**src/rtl/redun_conv_pkg.sv**
```systemverilog
// Shared types and width formulas for the redundant-to-canonical converter.
package redun_conv_pkg;

    typedef enum logic [1:0] {IDLE, CARRY, REDUCE, DONE} state_t;

    function automatic int unsigned bitlen(input logic [63:0] x);
        int unsigned r;
        r = 0;
        for (int i = 0; i < 64; i++) begin
            if (x[i]) r = i + 1;
        end
        return r;
    endfunction

    // Worst case: every coefficient at 2^COEF_BITS-1 still fits after propagation.
    function automatic int unsigned val_bits(input int unsigned i_word,
                                             input int unsigned word_bits,
                                             input int unsigned redun_bits);
        return i_word * word_bits + redun_bits + 1;
    endfunction

    function automatic int unsigned shifts(input int unsigned vbits, input int unsigned mbits);
        return vbits - mbits + 1;
    endfunction

endpackage

```
**src/rtl/mod_cond_sub.sv**
```systemverilog
// Conditional subtract: returns val - t when val >= t, else val (unsigned).
module mod_cond_sub #(
    parameter int unsigned W = 42
) (
    input  logic [W-1:0] val_i,
    input  logic [W-1:0] t_i,
    output logic [W-1:0] res_o
);

    always_comb begin
        res_o = val_i;
        if (val_i >= t_i) res_o = val_i - t_i;
    end

endmodule

```
**src/rtl/redun_mod_convert.sv**
```systemverilog
// Word-serial carry propagation followed by fixed-length restoring reduction mod MODULUS.
module redun_mod_convert import redun_conv_pkg::*; #(
    parameter int unsigned WORD_BITS       = 8,
    parameter int unsigned NUM_WORDS       = 4,
    parameter logic [WORD_BITS*NUM_WORDS-1:0] MODULUS = 128,
    parameter int unsigned REDUN_WORD_BITS = 1,
    parameter int unsigned I_WORD          = NUM_WORDS + 1,
    parameter int unsigned COEF_BITS       = WORD_BITS + REDUN_WORD_BITS,
    parameter int unsigned VAL_BITS        = val_bits(I_WORD, WORD_BITS, REDUN_WORD_BITS),
    parameter int unsigned MOD_BITS        = bitlen(64'(MODULUS)),
    parameter int unsigned SHIFTS          = shifts(VAL_BITS, MOD_BITS)
) (
    input  logic                                i_clk,
    input  logic                                i_rst,
    input  logic                                i_val,
    output logic                                o_rdy,
    input  logic [I_WORD-1:0][COEF_BITS-1:0]    i_dat,
    output logic                                o_val,
    input  logic                                i_rdy,
    output logic [NUM_WORDS*WORD_BITS-1:0]      o_dat
);

    localparam int unsigned CARRY_BITS = COEF_BITS + 1 - WORD_BITS;
    localparam int unsigned CNT_W      = (I_WORD > 1) ? $clog2(I_WORD) : 1;
    localparam int unsigned S_W        = (SHIFTS > 1) ? $clog2(SHIFTS) : 1;
    localparam int unsigned OUT_W      = NUM_WORDS * WORD_BITS;
    localparam logic [VAL_BITS-1:0] MOD_EXT = VAL_BITS'(MODULUS);

    state_t                             state_q, state_d;
    logic [I_WORD-1:0][COEF_BITS-1:0]   coef_q, coef_d;
    logic [CARRY_BITS-1:0]              carry_q, carry_d;
    logic [VAL_BITS-1:0]                val_q, val_d;
    logic [CNT_W-1:0]                   cnt_q, cnt_d;
    logic [S_W-1:0]                     s_q, s_d;
    logic                               rdy_q, oval_q;
    logic [OUT_W-1:0]                   dat_q, dat_d;

    logic [COEF_BITS:0]                 sum;
    logic [VAL_BITS-1:0]                t;
    logic [VAL_BITS-1:0]                sub_res;

    assign t = MOD_EXT << s_q;

    mod_cond_sub #(
        .W (VAL_BITS)
    ) u_mod_cond_sub (
        .val_i (val_q),
        .t_i   (t),
        .res_o (sub_res)
    );

    always_comb begin
        state_d = state_q;
        coef_d  = coef_q;
        carry_d = carry_q;
        val_d   = val_q;
        cnt_d   = cnt_q;
        s_d     = s_q;
        dat_d   = dat_q;
        sum     = {1'b0, coef_q[cnt_q]} + {{WORD_BITS{1'b0}}, carry_q};
        unique case (state_q)
            IDLE: begin
                if (i_val && rdy_q) begin
                    coef_d  = i_dat;
                    carry_d = '0;
                    val_d   = '0;
                    cnt_d   = '0;
                    state_d = CARRY;
                end
            end
            CARRY: begin
                val_d[cnt_q*WORD_BITS +: WORD_BITS] = sum[WORD_BITS-1:0];
                carry_d = sum[COEF_BITS:WORD_BITS];
                if (cnt_q == CNT_W'(I_WORD - 1)) begin
                    val_d[VAL_BITS-1 -: CARRY_BITS] = sum[COEF_BITS:WORD_BITS];
                    s_d     = S_W'(SHIFTS - 1);
                    state_d = REDUCE;
                end else begin
                    cnt_d = cnt_q + 1'b1;
                end
            end
            REDUCE: begin
                val_d = sub_res;
                if (s_q == '0) begin
                    dat_d   = sub_res[OUT_W-1:0];
                    state_d = DONE;
                end else begin
                    s_d = s_q - 1'b1;
                end
            end
            DONE: begin
                if (i_rdy) state_d = IDLE;
            end
            default: state_d = IDLE;
        endcase
    end

    // Handshake outputs are registered decodes of the next state.
    always_ff @(posedge i_clk or posedge i_rst) begin
        if (i_rst) begin
            state_q <= IDLE;
            coef_q  <= '0;
            carry_q <= '0;
            val_q   <= '0;
            cnt_q   <= '0;
            s_q     <= '0;
            rdy_q   <= 1'b0;
            oval_q  <= 1'b0;
            dat_q   <= '0;
        end else begin
            state_q <= state_d;
            coef_q  <= coef_d;
            carry_q <= carry_d;
            val_q   <= val_d;
            cnt_q   <= cnt_d;
            s_q     <= s_d;
            rdy_q   <= (state_d == IDLE);
            oval_q  <= (state_d == DONE);
            dat_q   <= dat_d;
        end
    end

    assign o_rdy = rdy_q;
    assign o_val = oval_q;
    assign o_dat = dat_q;

endmodule
```
**config.mk**
```make
export PLATFORM = ihp-sg13g2
export DESIGN_NAME = redun_mod_convert
export DESIGN_NICKNAME = d
export VERILOG_FILES = /design/src/rtl/redun_conv_pkg.sv /design/src/rtl/mod_cond_sub.sv /design/src/rtl/redun_mod_convert.sv
export SDC_FILE = /design/constraint.sdc
export NUM_CORES = 1
export LEC_CHECK = 0
export BUFFER_PORTS_ARGS = -buffer_cell sg13g2_buf_2
export CORE_UTILIZATION = 50
export CTS_CLUSTER_DIAMETER = 100
export DETAILED_ROUTE_END_ITERATION = 6
export PLACE_DENSITY = 0.71
export SYNTH_ARGS = -nofsm -noshare
export SYNTH_HDL_FRONTEND = slang
export SYNTH_SLANG_ARGS = --single-unit
export TNS_END_PERCENT = 50
```
**constraint.sdc**
```tcl
create_clock -name i_clk -period 4 [get_ports i_clk]
set_input_delay 0.4 -clock i_clk [delete_from_list [all_inputs] [get_ports i_clk]]
set_output_delay 0.4 -clock i_clk [all_outputs]
set_load 0.05 [all_outputs]
```
==> out/results.txt, run 1 <==
Layout area overhead - 10.6%
Pre-antenna DRT Iters - 5
Taps Inserted - 0
Setup CP Type - flip-flop to flip-flop
Critical path cell sequence - buf_1 > buf_1 > or2_1 > buf_1 > buf_1 > nor3_1 > xnor2_1 > or3_1 > nor4_1 > o21ai_1 > o21ai_1 > a21o_1 > buf_1 > buf_1 > buf_1 > and2_1 > xnor2_1 > o21ai_1
WP depth - 18
Yosys cell types - 41
Pwr Total - 9010 uW
Crit path capture type - flip-flop
CTS tree - done
CTS max path bufs - 3
DRC - 0
Clock latency on the worst-skew pair - 0.39 ns
Core area - 34800 um^2
First-pass GRT wire length - 65500 um
Slew HR - 75.9%
Sequential share of power - 32.8%
Number of global-route vias before repair - 9514
Comb pwr share - 48.4%
Sw Pwr - 3650 uW
Failing checks - max-fanout violations
Share of layout cells above drive strength 1 - 11.1%
GPL Wtd Cong - 0.529
Starting DRT DRC Count - 881
Cell Area, Synth - 17700 um^2
DR WL/cell - 30.7 um
Final Cycle Share - 81.0%
Synth area leaders - dfrbpq_1 37%, o21ai_1 7.8%, mux2_1 6.0%, nand2_1 5.0%, nor2_1 4.2%
Sequential element share of the synthesized area - 37.0%
Top FF cell, synth - dfrbpq_1
Remaining antenna violation count - 0
Worst Skew - 0.0449 ns
Initial Utilization - 51.0%
Yosys warns - 1
Final wirelength - 42500 um
Slowest CP cell - a21o_1
CTS buffer count - 49
Outcome - complete, but fails checks
Final Cell Area - 19600 um^2
Die height - 223 um
Critical path buffers and inverters - 7
Cell Rows - 49
Startpoint Class - flip-flop
Reg clk slew, reported paths - 0.03 ns
Hold Path Stages - 3
Min-delay worst type - input pin to flip-flop
Switching portion of total power - 40.5%
Resized Gates After CTS - 0
Final net count - 1432
Max VDD drop - 7.97 mV
Mapped Cells - 1254
Internal power - 5350 uW
Area after DPL - 18100 um^2
Critical path arrival - 3.49 ns
Max-fanout violation count - 1
Worst Tran Pin Value - 0.603 ns
DP HPWL - 33400 um
Io pins - 83
Post-synth top area share - 37.0%
Max Fanout on Critical Path - 8
Largest net degree at the start of global routing - 17
TNS Setup - 0 ns
Diodes inserted - 0
Max-slew violations - 0
Leak - 1.06 uW
Cts hold-fix bufs - 0
Global Route Usage Sum - 11.2%
Die Wd - 223 um
Avg Vias per Cell - 7.06
Synth area leader - dfrbpq_1
RSZ-0062 raised after global routing - false
Reg2Reg Depth - 18
CTS HTree Levels - 5
Max Cap Violations - 0
Final setup vio count - 0
Gr ovfl total - 0
CP most frequent cell - buf_1
Clock power frac - 18.8%
Initial antenna violation count - 0
Crit path max-delay family - buffers and inverters
Syn avg cell area - 14.2 um^2
WP data required - 4.25 ns
Clock tree sinks - 134
Pwr Density - 459 nW/um^2
Fin crit period - 3.24 ns
Synth Register Bits - 134
Setup Buffers After CTS - 0
Slowest Stage Delay on Critical Path - 0.29 ns
Syn_nets - 1303
Root Driver - buf_8
Final Hold Violating Endpoints - 0
Fmax - 309 MHz
Via count - 9790
Die area - 49900 um^2
Port bufs - 82
==> worst min-delay path, cell delays in order <==
cell and delay [ns]:
buf_2 0.06, nand2_1 0.04, o21ai_1 0.04
==> cells by family (layout without fill, tap and decap cells) <==
logic type	count (synthesis)	count (layout)	synth area share (%)
AND/OR/NAND/NOR	514	514	25.3
XOR/XNOR	39	39	3.19
AO/OA/AOI/OAI	337	337	19.0
buffers and inverters	166	299	8.40
flip-flops	134	134	37.0
multiplexers	64	64	7.11
==> Yosys cell counts, types with 32 or more instances <==
| cell type | number |
|---|---|
| xnor2_1 | 32 |
| nor2_1 | 103 |
| buf_1 | 75 |
| mux2_1 | 59 |
| a22oi_1 | 54 |
| o21ai_1 | 152 |
| dfrbpq_1 | 134 |
| nor3_1 | 42 |
| a21oi_1 | 81 |
| nand2b_1 | 32 |
| nand2_1 | 123 |
| nand3_1 | 64 |
| inv_1 | 47 |
| a21o_1 | 33 |
==> layout make-up <==
type	instances	area, um^2
clock buffer	49	1500
clock inverter	6	32.7
fill	1901	15100
inverter	49	270
multi-input combinational	954	9690
sequential	134	6560
timing repair buffer	195	1560
==> metal layers <==
layer,vias to the layer above,wire [um],track usage (%)
Metal3,484,18200,17.0
Metal2,4543,20900,28.1
Metal4,8,3450,0.809
Metal5,-,76,0
Metal1,4755,-,-
==> registers in the layout (all words and copies together), names as in the netlist <==
signal   flops
carry_q      2
coef_q      45
o_val        1
val_q       42
cnt_q        3
o_dat       32
state_q      2
s_q          6
o_rdy        1
==> per-stage QoR <==
stage          instances  util, %  setup WS [ns]  hold WS, ns
2_1_floorplan       1254        -           1.10        0.263
3_3_place_gp        1332     52.0           1.02        0.272
3_5_place_dp        1332     52.0          0.898        0.276
4_1_cts             1387     56.5          0.874        0.180
5_1_grt             1387     56.5          0.552        0.140
6_report            1387     56.5          0.761        0.194
==> cell usage in the layout, fill, tap and decap left out, drive strengths merged <==
master  Yosys  layout
a21o       33      33
a21oi      82      82
a221oi     16      16
a22oi      54      54
and2       30      30
and3        6       6
and4        4       4
buf       117     244
dfrbpq    134     134
inv        49      55
mux2       59      59
mux4        5       5
nand2     127     127
nand2b     33      33
nand3      64      64
nand3b      8       8
nand4      14      14
nor2      111     111
nor2b      22      22
nor3       43      43
nor4       19      19
o21ai     152     152
or2        20      20
or3        11      11
or4         2       2
xnor2      32      32
xor2        7       7
==> path summary, 6_finish.rpt <==
check / start / to / slack, ns
worst max-delay path: s_q[0] / o_dat[14] / 0.76
worst min-delay path: i_dat[40] / coef_q[40] / 0.19
worst max register to register: s_q[0] / o_dat[14] / 0.76
worst min register to register: o_dat[20] / o_dat[20] / 0.28
max in group asynchronous: i_rst / val_q[22] / 2.71
min in group asynchronous: i_rst / coef_q[25] / 0.42
==> power groups by stage <==
stage,clock network (uW),registers (uW),logic [uW]
after floorplan,0,2950,3300
after global placement,0,2960,4220
after detailed placement,0,2970,4250
after CTS,1700,2960,4280
after global routing,1780,3010,4720
final,1690,2960,4360
(Power assumes the default switching activity.)
==> run 2: changes to the inputs <==
--- a/config.mk
+++ b/config.mk
@@ -9,7 +9,7 @@
 export CORE_UTILIZATION = 50
 export CTS_CLUSTER_DIAMETER = 100
 export DETAILED_ROUTE_END_ITERATION = 6
-export PLACE_DENSITY = 0.71
+export PLACE_DENSITY = 0.74
 export SYNTH_ARGS = -nofsm -noshare
 export SYNTH_HDL_FRONTEND = slang
 export SYNTH_SLANG_ARGS = --single-unit
==> constraint.sdc (replaced) <==
create_clock -name i_clk -period 2.7 [get_ports i_clk]
set_input_delay 0.27 -clock i_clk [delete_from_list [all_inputs] [get_ports i_clk]]
set_output_delay 0.27 -clock i_clk [all_outputs]
set_load 0.05 [all_outputs]
==> run 2 against run 1 <==
Effect of this change:
- the run still ends with max-fanout violations unresolved
- design area is 1.8% higher
- core utilization is 1.0 points higher
- sequential share of layout area is 0.60 points lower
- critical path depth is 3 lower
- clock power is 49% higher
- sequential power is 49% higher
- clock skew is 0.030 ns lower
- wire length is 3.4% higher
==> out/results.txt, run 2 (same netlist as run 1, synthesis figures left out) <==
Gr ovfl total - 0 (unchanged)
Layout area overhead - 12.6%
DR WL/cell - 31.0 um (+0.96%)
Clock latency on the worst-skew pair - 0.38 ns (about the same)
Final wirelength - 44000 um (+3.4%)
Fin crit period - 2.51 ns (-0.726 ns)
Via count - 10100 (+3.2%)
Remaining antenna violation count - 0 (unchanged)
Diodes inserted - 0 (unchanged)
Cell Rows - 49 (unchanged)
Io pins - 83 (unchanged)
Core area - 34800 um^2 (unchanged)
Final setup vio count - 0 (unchanged)
Final WS setup - 0.187 ns (-0.574 ns)
Worst Skew - 0.0151 ns (-0.0298 ns)
Starting DRT DRC Count - 826 (-6.2%)
Most common cell after layout, fill and taps aside - o21ai_1
DRC - 0 (unchanged)
CTS buffer count - 49 (unchanged)
Port bufs - 82 (unchanged)
Avg Vias per Cell - 7.11 (+0.70%)
Max Cap Violations - 0 (unchanged)
Fmax - 398 MHz (+29%)
Final Cycle Share - 93.1% (+12 points)
Max-slew violations - 0 (unchanged)
Pre-CTS WS - 0.138 ns (-0.760 ns)
Non-Filler Instances - 1421 (+2.5%)
Commonest cells after routing, fill and taps aside - 152 x o21ai_1, 134 x buf_1, 133 x dfrbpq_1
Final net count - 1466 (+2.4%)
Metal3 WL post-DR - 18400 um (+1.3%)
First-pass GRT wire length - 67600 um (+3.3%)
Root Driver - buf_8
Taps Inserted - 0 (unchanged)
Die Wd - 223 um (unchanged)
Largest net degree at the start of global routing - 17 (unchanged)
Critical path arrival - 2.75 ns (-0.74 ns)
Reg with most FFs - coef_q
Pre-antenna DRT Iters - 5 (unchanged)
Number of global-route vias before repair - 9705 (+2.0%)
Max VDD drop - 18.1 mV (+130%)
DP HPWL - 34600 um (+3.7%)
Initial antenna violation count - 0 (unchanged)
Startpoint Class - flip-flop
Metal4 wire len - 4610 um (+34%)
Initial Utilization - 51.0% (unchanged)
Max FFs per register - 45 (unchanged)
Routed Metal2 length - 20900 um (+0.19%)
Outcome - complete, but fails checks
Reg clk slew, reported paths - 0.03 ns (about the same)
Slew HR - 78.7% (+2.8 points)
Die area - 49900 um^2 (unchanged)
Max Fanout on Critical Path - 7 (-1)
Pwr Density - 688 nW/um^2 (+50%)
WP data required - 2.94 ns (-1.31 ns)
Share of layout cells above drive strength 1 - 12.4% (+1.3 points)
Setup CP Type - flip-flop to flip-flop
Dpl cells - 1362 (+2.3%)
Failing checks - max-fanout violations
Min-delay worst type - input pin to flip-flop
CTS HTree Levels - 5 (unchanged)
CTS tree - done
Die height - 223 um (unchanged)
Final Hold Violating Endpoints - 0 (unchanged)
Leak - 1.05 uW (-1.5%)
Max-fanout violation count - 1 (unchanged)
Clock tree sinks - 134 (unchanged)
Crit path capture type - flip-flop
Global Route Usage Sum - 11.4% (+0.29 points)
Worst Tran Pin Value - 0.533 ns (-0.0701 ns)
GPL Wtd Cong - 0.525 (-0.79%)
CTS max path bufs - 3 (unchanged)
## run 2: changes by cell type in the layout (fill, tap and decap cells not counted), sizes merged
cell / before / now
buf: 244 / 278
## run 2: metal layers
layer	global-route usage (%)	vias to the layer above	part of all wire, %
Metal4	1.67	17	10
Metal2	28.7	4635	47
Metal5	0	-	0.21
Metal1	-	4826	-
Metal3	16.9	622	42
## run 2: metrics by stage
stage	TNS [ns]	area [um^2]	util (%)	total power [uW]	hold slack [ns]
floorplan	0	17700	-	9250	0.263
global placement	0	18400	52.8	10900	0.271
detailed placement	0	18400	52.8	11000	0.275
CTS	0	19900	57.3	13600	0.0522
global route	-0.00713	20000	57.5	14500	0.0352
finish	0	20000	57.5	13700	0.0688
## run 2: layout make-up
class	instances	area (um^2)
fillers	1881	14800
multi-input cells	954	9730
flip-flops and latches	134	6570
repair buffers	229	1880
clock buffers	49	1500
inverters	49	272
clock inverters	6	32.7
## run 2: critical path: stages (launching register included)
cell      delay, ns
dfrbpq_1       0.26
buf_1          0.18
buf_1          0.19
buf_1          0.19
nor3_2         0.09
o21ai_1        0.09
a22oi_1        0.09
o21ai_1        0.14
buf_1          0.19
a21o_1         0.22
mux2_1         0.19
a221oi_1       0.16
o21ai_1        0.10
buf_2          0.11
a21o_1         0.13
nand3_1        0.04
## run 2: repair_timing
item / CTS / global route
setup buffers: 0 / 4
resized for setup: 0 / 12
setup endpoints to repair: 0 / 45
hold buffers: 0 / 0
## run 2: where the power goes
part           internal [uW]  total [uW]  switching (uW)
logic                   2540        6830            4290
registers               3870        4400             528
clock network           1760        2510             752
total                   8170       13700            5570
## run 2: path summary, 6_finish.rpt
check / from / endpoint / slack, ns / depth (start not counted)
worst max-delay path: s_q[1] / val_q[25] / 0.19 / 15
worst min-delay path: i_dat[40] / coef_q[40] / 0.07 / 3
worst max register to register: s_q[1] / val_q[25] / 0.19 / 15
worst min register to register: o_dat[16] / o_dat[16] / 0.28 / 2
max in group asynchronous: i_rst / coef_q[31] / 1.74 / 5
min in group asynchronous: i_rst / coef_q[34] / 0.16 / 2
==> run 3: changes to the inputs <==
--- a/config.mk
+++ b/config.mk
@@ -5,7 +5,8 @@
 export SDC_FILE = /design/constraint.sdc
 export NUM_CORES = 1
 export LEC_CHECK = 0
-export BUFFER_PORTS_ARGS = -buffer_cell sg13g2_buf_2
+export BUFFER_PORTS_ARGS = -buffer_cell sg13g2_buf_4
+export CORE_MARGIN = 18
 export CORE_UTILIZATION = 50
 export CTS_CLUSTER_DIAMETER = 100
 export DETAILED_ROUTE_END_ITERATION = 6
==> run 3 against run 2 <==
Effect of this change:
- clock skew up 0.0059 ns
- critical endpoint is now val_q[26]
- wire length down 1.5%
- the run still ends with max-fanout violations unresolved
- sequential power about the same
- power down 0.42%
- via count down 1.3%
- sequential cell count unchanged
- first-iteration DRC count down 5.0%
- global-route usage down 0.13 points
- clock power about the same
- maximum frequency down 2.0%
- cell count down 0.91%
- largest cell class unchanged
- non-clock buffer count down 13
==> out/results.txt, run 3 (same netlist as run 1, synthesis figures left out) <==
Cts hold-fix bufs - 0 (unchanged)
Commonest cells after routing, fill and taps aside - 152 x o21ai_1, 134 x dfrbpq_1, 123 x nand2_1
Reg clk slew, reported paths - 0.03 ns (about the same)
Metal3 global-route usage - 17.0% (+0.15 points)
Die area - 50300 um^2 (+0.90%)
Final Cycle Share - 95.0% (+1.9 points)
GR Util Metal4 - 1.05% (-0.62 points)
Final setup vio count - 0 (unchanged)
Clock power frac - 18.4% (about the same)
Sw Pwr - 5500 uW (-1.3%)
Worst Tran Pin Value - 0.584 ns (+0.0508 ns)
DRC - 0 (unchanged)
CTS buffer count - 49 (unchanged)
Reg with most FFs - coef_q
Final net count - 1453 (-0.89%)
Startpoint Class - flip-flop
Taps Inserted - 0 (unchanged)
TNS Setup - 0 ns (unchanged)
Global Route Usage Sum - 11.3% (-0.13 points)
Clock latency on the worst-skew pair - 0.38 ns (about the same)
Initial Utilization - 51.0% (unchanged)
Leak - 1.04 uW (-0.63%)
Min-Delay Endpoint - coef_q[37]
Layer with the highest usage - Metal2
Avg Vias per Cell - 7.08 (-0.36%)
Switching portion of total power - 40.2% (-0.37 points)
Layout area overhead - 14.4%
Final wirelength - 43300 um (-1.5%)
Max Cap Violations - 0 (unchanged)
Largest net degree at the start of global routing - 17 (unchanged)
Final Hold Violating Endpoints - 0 (unchanged)
First-pass GRT wire length - 66800 um (-1.3%)
Hold Path Stages - 3 (unchanged)
Critical path arrival - 2.80 ns (+0.05 ns)
Max-fanout violation count - 1 (unchanged)
Pre-CTS WS - 0.133 ns (-0.00539 ns)
Final core occ - 58.4% (+0.91 points)
GPL Wtd Cong - 0.553 (+5.3%)
CTS max path bufs - 3 (unchanged)
CTS tree - done
Initial antenna violation count - 0 (unchanged)
Area after DPL - 18800 um^2 (+2.1%)
Sequential share of power - 32.1% (about the same)
Number of global-route vias before repair - 9571 (-1.4%)
Die Wd - 224 um (+0.45%)
Via count - 9972 (-1.3%)
Max VDD drop - 15.8 mV (-12%)
Fillcell total - 1839 (-2.2%)
Final Cell Area - 20300 um^2 (+1.6%)
Area of the multi-input gates - 9700 um^2 (-0.30%)
CTS HTree Levels - 5 (unchanged)
DP HPWL - 34000 um (-1.9%)
Max Fanout on Critical Path - 8 (+1)
WP data required - 2.94 ns (about the same)
Crit path capture type - flip-flop
Internal power - 8190 uW (+0.20%)
Hold path start - i_dat[37]
Cell Rows - 49 (unchanged)
FF/Latch Area - 6560 um^2 (about the same)
GR Layer Usage Metal2 - 28.5% (-0.23 points)
Clock tree sinks - 134 (unchanged)
Share of layout cells above drive strength 1 - 12.1% (-0.31 points)
Max FFs per register - 45 (unchanged)
Non-Filler Instances - 1408 (-0.91%)
Core area - 34800 um^2 (unchanged)
Worst Skew - 0.0209 ns (+0.00585 ns)
Dpl cells - 1353 (-0.66%)
Most common cell after layout, fill and taps aside - o21ai_1
DR WL/cell - 30.8 um (-0.61%)
Fin crit period - 2.57 ns (+0.0521 ns)
Remaining antenna violation count - 0 (unchanged)
Final WS setup - 0.135 ns (-0.0521 ns)
Pre-antenna DRT Iters - 5 (unchanged)
Outcome - complete, but fails checks
Comb pwr share - 49.5% (-0.2 points)
Port bufs - 82 (unchanged)
Failing checks - max-fanout violations
Reg2Reg Depth - 15 (unchanged)
Min-delay worst type - input pin to flip-flop
Diodes inserted - 0 (unchanged)
RSZ-0062 raised after global routing - false
Io pins - 83 (unchanged)
Gr ovfl total - 0 (unchanged)
Pwr Density - 674 nW/um^2 (-2.0%)
Reg2Reg Capture Point - val_q[26]
Fmax - 390 MHz (-2.0%)
Slew HR - 76.7% (-2.0 points)
Root Driver - buf_8
Critical R2R Launch - s_q[0]
Setup CP Type - flip-flop to flip-flop
Max-slew violations - 0 (unchanged)
R2R setup slack - 0.13 ns (-0.05 ns)
Starting DRT DRC Count - 785 (-5.0%)
Die height - 224 um (+0.45%)
[run 3: worst max path at each step]
stage / startpoint / end / slack [ns] / cells after the start
after floorplan: s_q[4] / val_q[7] / 0.71 / 16
after global placement: s_q[0] / o_dat[22] / 0.19 / 14
after detailed placement: s_q[0] / val_q[22] / 0.13 / 14
after CTS: s_q[0] / val_q[22] / 0.13 / 14
after global routing: s_q[1] / val_q[28] / 0.0008 / 14
final: s_q[0] / val_q[26] / 0.13 / 15
[run 3: per-layer routing]
layer / up-vias / routed length, um
Metal4: 21 / 3810
Metal5: - / 250
Metal3: 561 / 18400
Metal2: 4602 / 20900
Metal1: 4788 / -
[run 3: layout make-up]
cell class,count,share of cell area (%)
inverter,49,1.34
clock buffer,49,7.41
clock inverter,6,0.161
timing repair buffer,216,11.0
sequential,134,32.3
multi-input combinational,954,47.8
[run 3: power groups by stage]
stage | registers (uW) | logic [uW] | clock network, uW
floorplan | 4360 | 4890 | 0
global placement | 4390 | 6540 | 0
detailed placement | 4400 | 6620 | 0
CTS | 4390 | 6650 | 2520
global route | 4470 | 7350 | 2630
finish | 4400 | 6770 | 2520
[run 3: timing repair]
item,4_1_cts,5_1_grt
endpoints found under the setup margin,0,26
hold endpoints to repair,0,0
gates resized for setup,0,3
setup buffers,0,0
[run 3: per-stage QoR]
stage / hold slack [ns] / total power (uW)
after global placement: 0.274 / 10900
after floorplan: 0.263 / 9250
after detailed placement: 0.278 / 11000
final: 0.0605 / 13700
after global routing: 0.00293 / 14500
after CTS: 0.0523 / 13600
[run 3: worst max-delay path: stages, from the launching register on]
cell	delay [ns]
dfrbpq_1	0.19
buf_1	0.14
buf_2	0.15
nand2b_2	0.20
nor4_1	0.19
nor4_1	0.09
nor3_1	0.18
or2_1	0.19
a21oi_1	0.11
o21ai_1	0.18
a21o_1	0.22
buf_8	0.12
buf_1	0.17
nand3_1	0.12
mux2_1	0.13
nand3_1	0.04
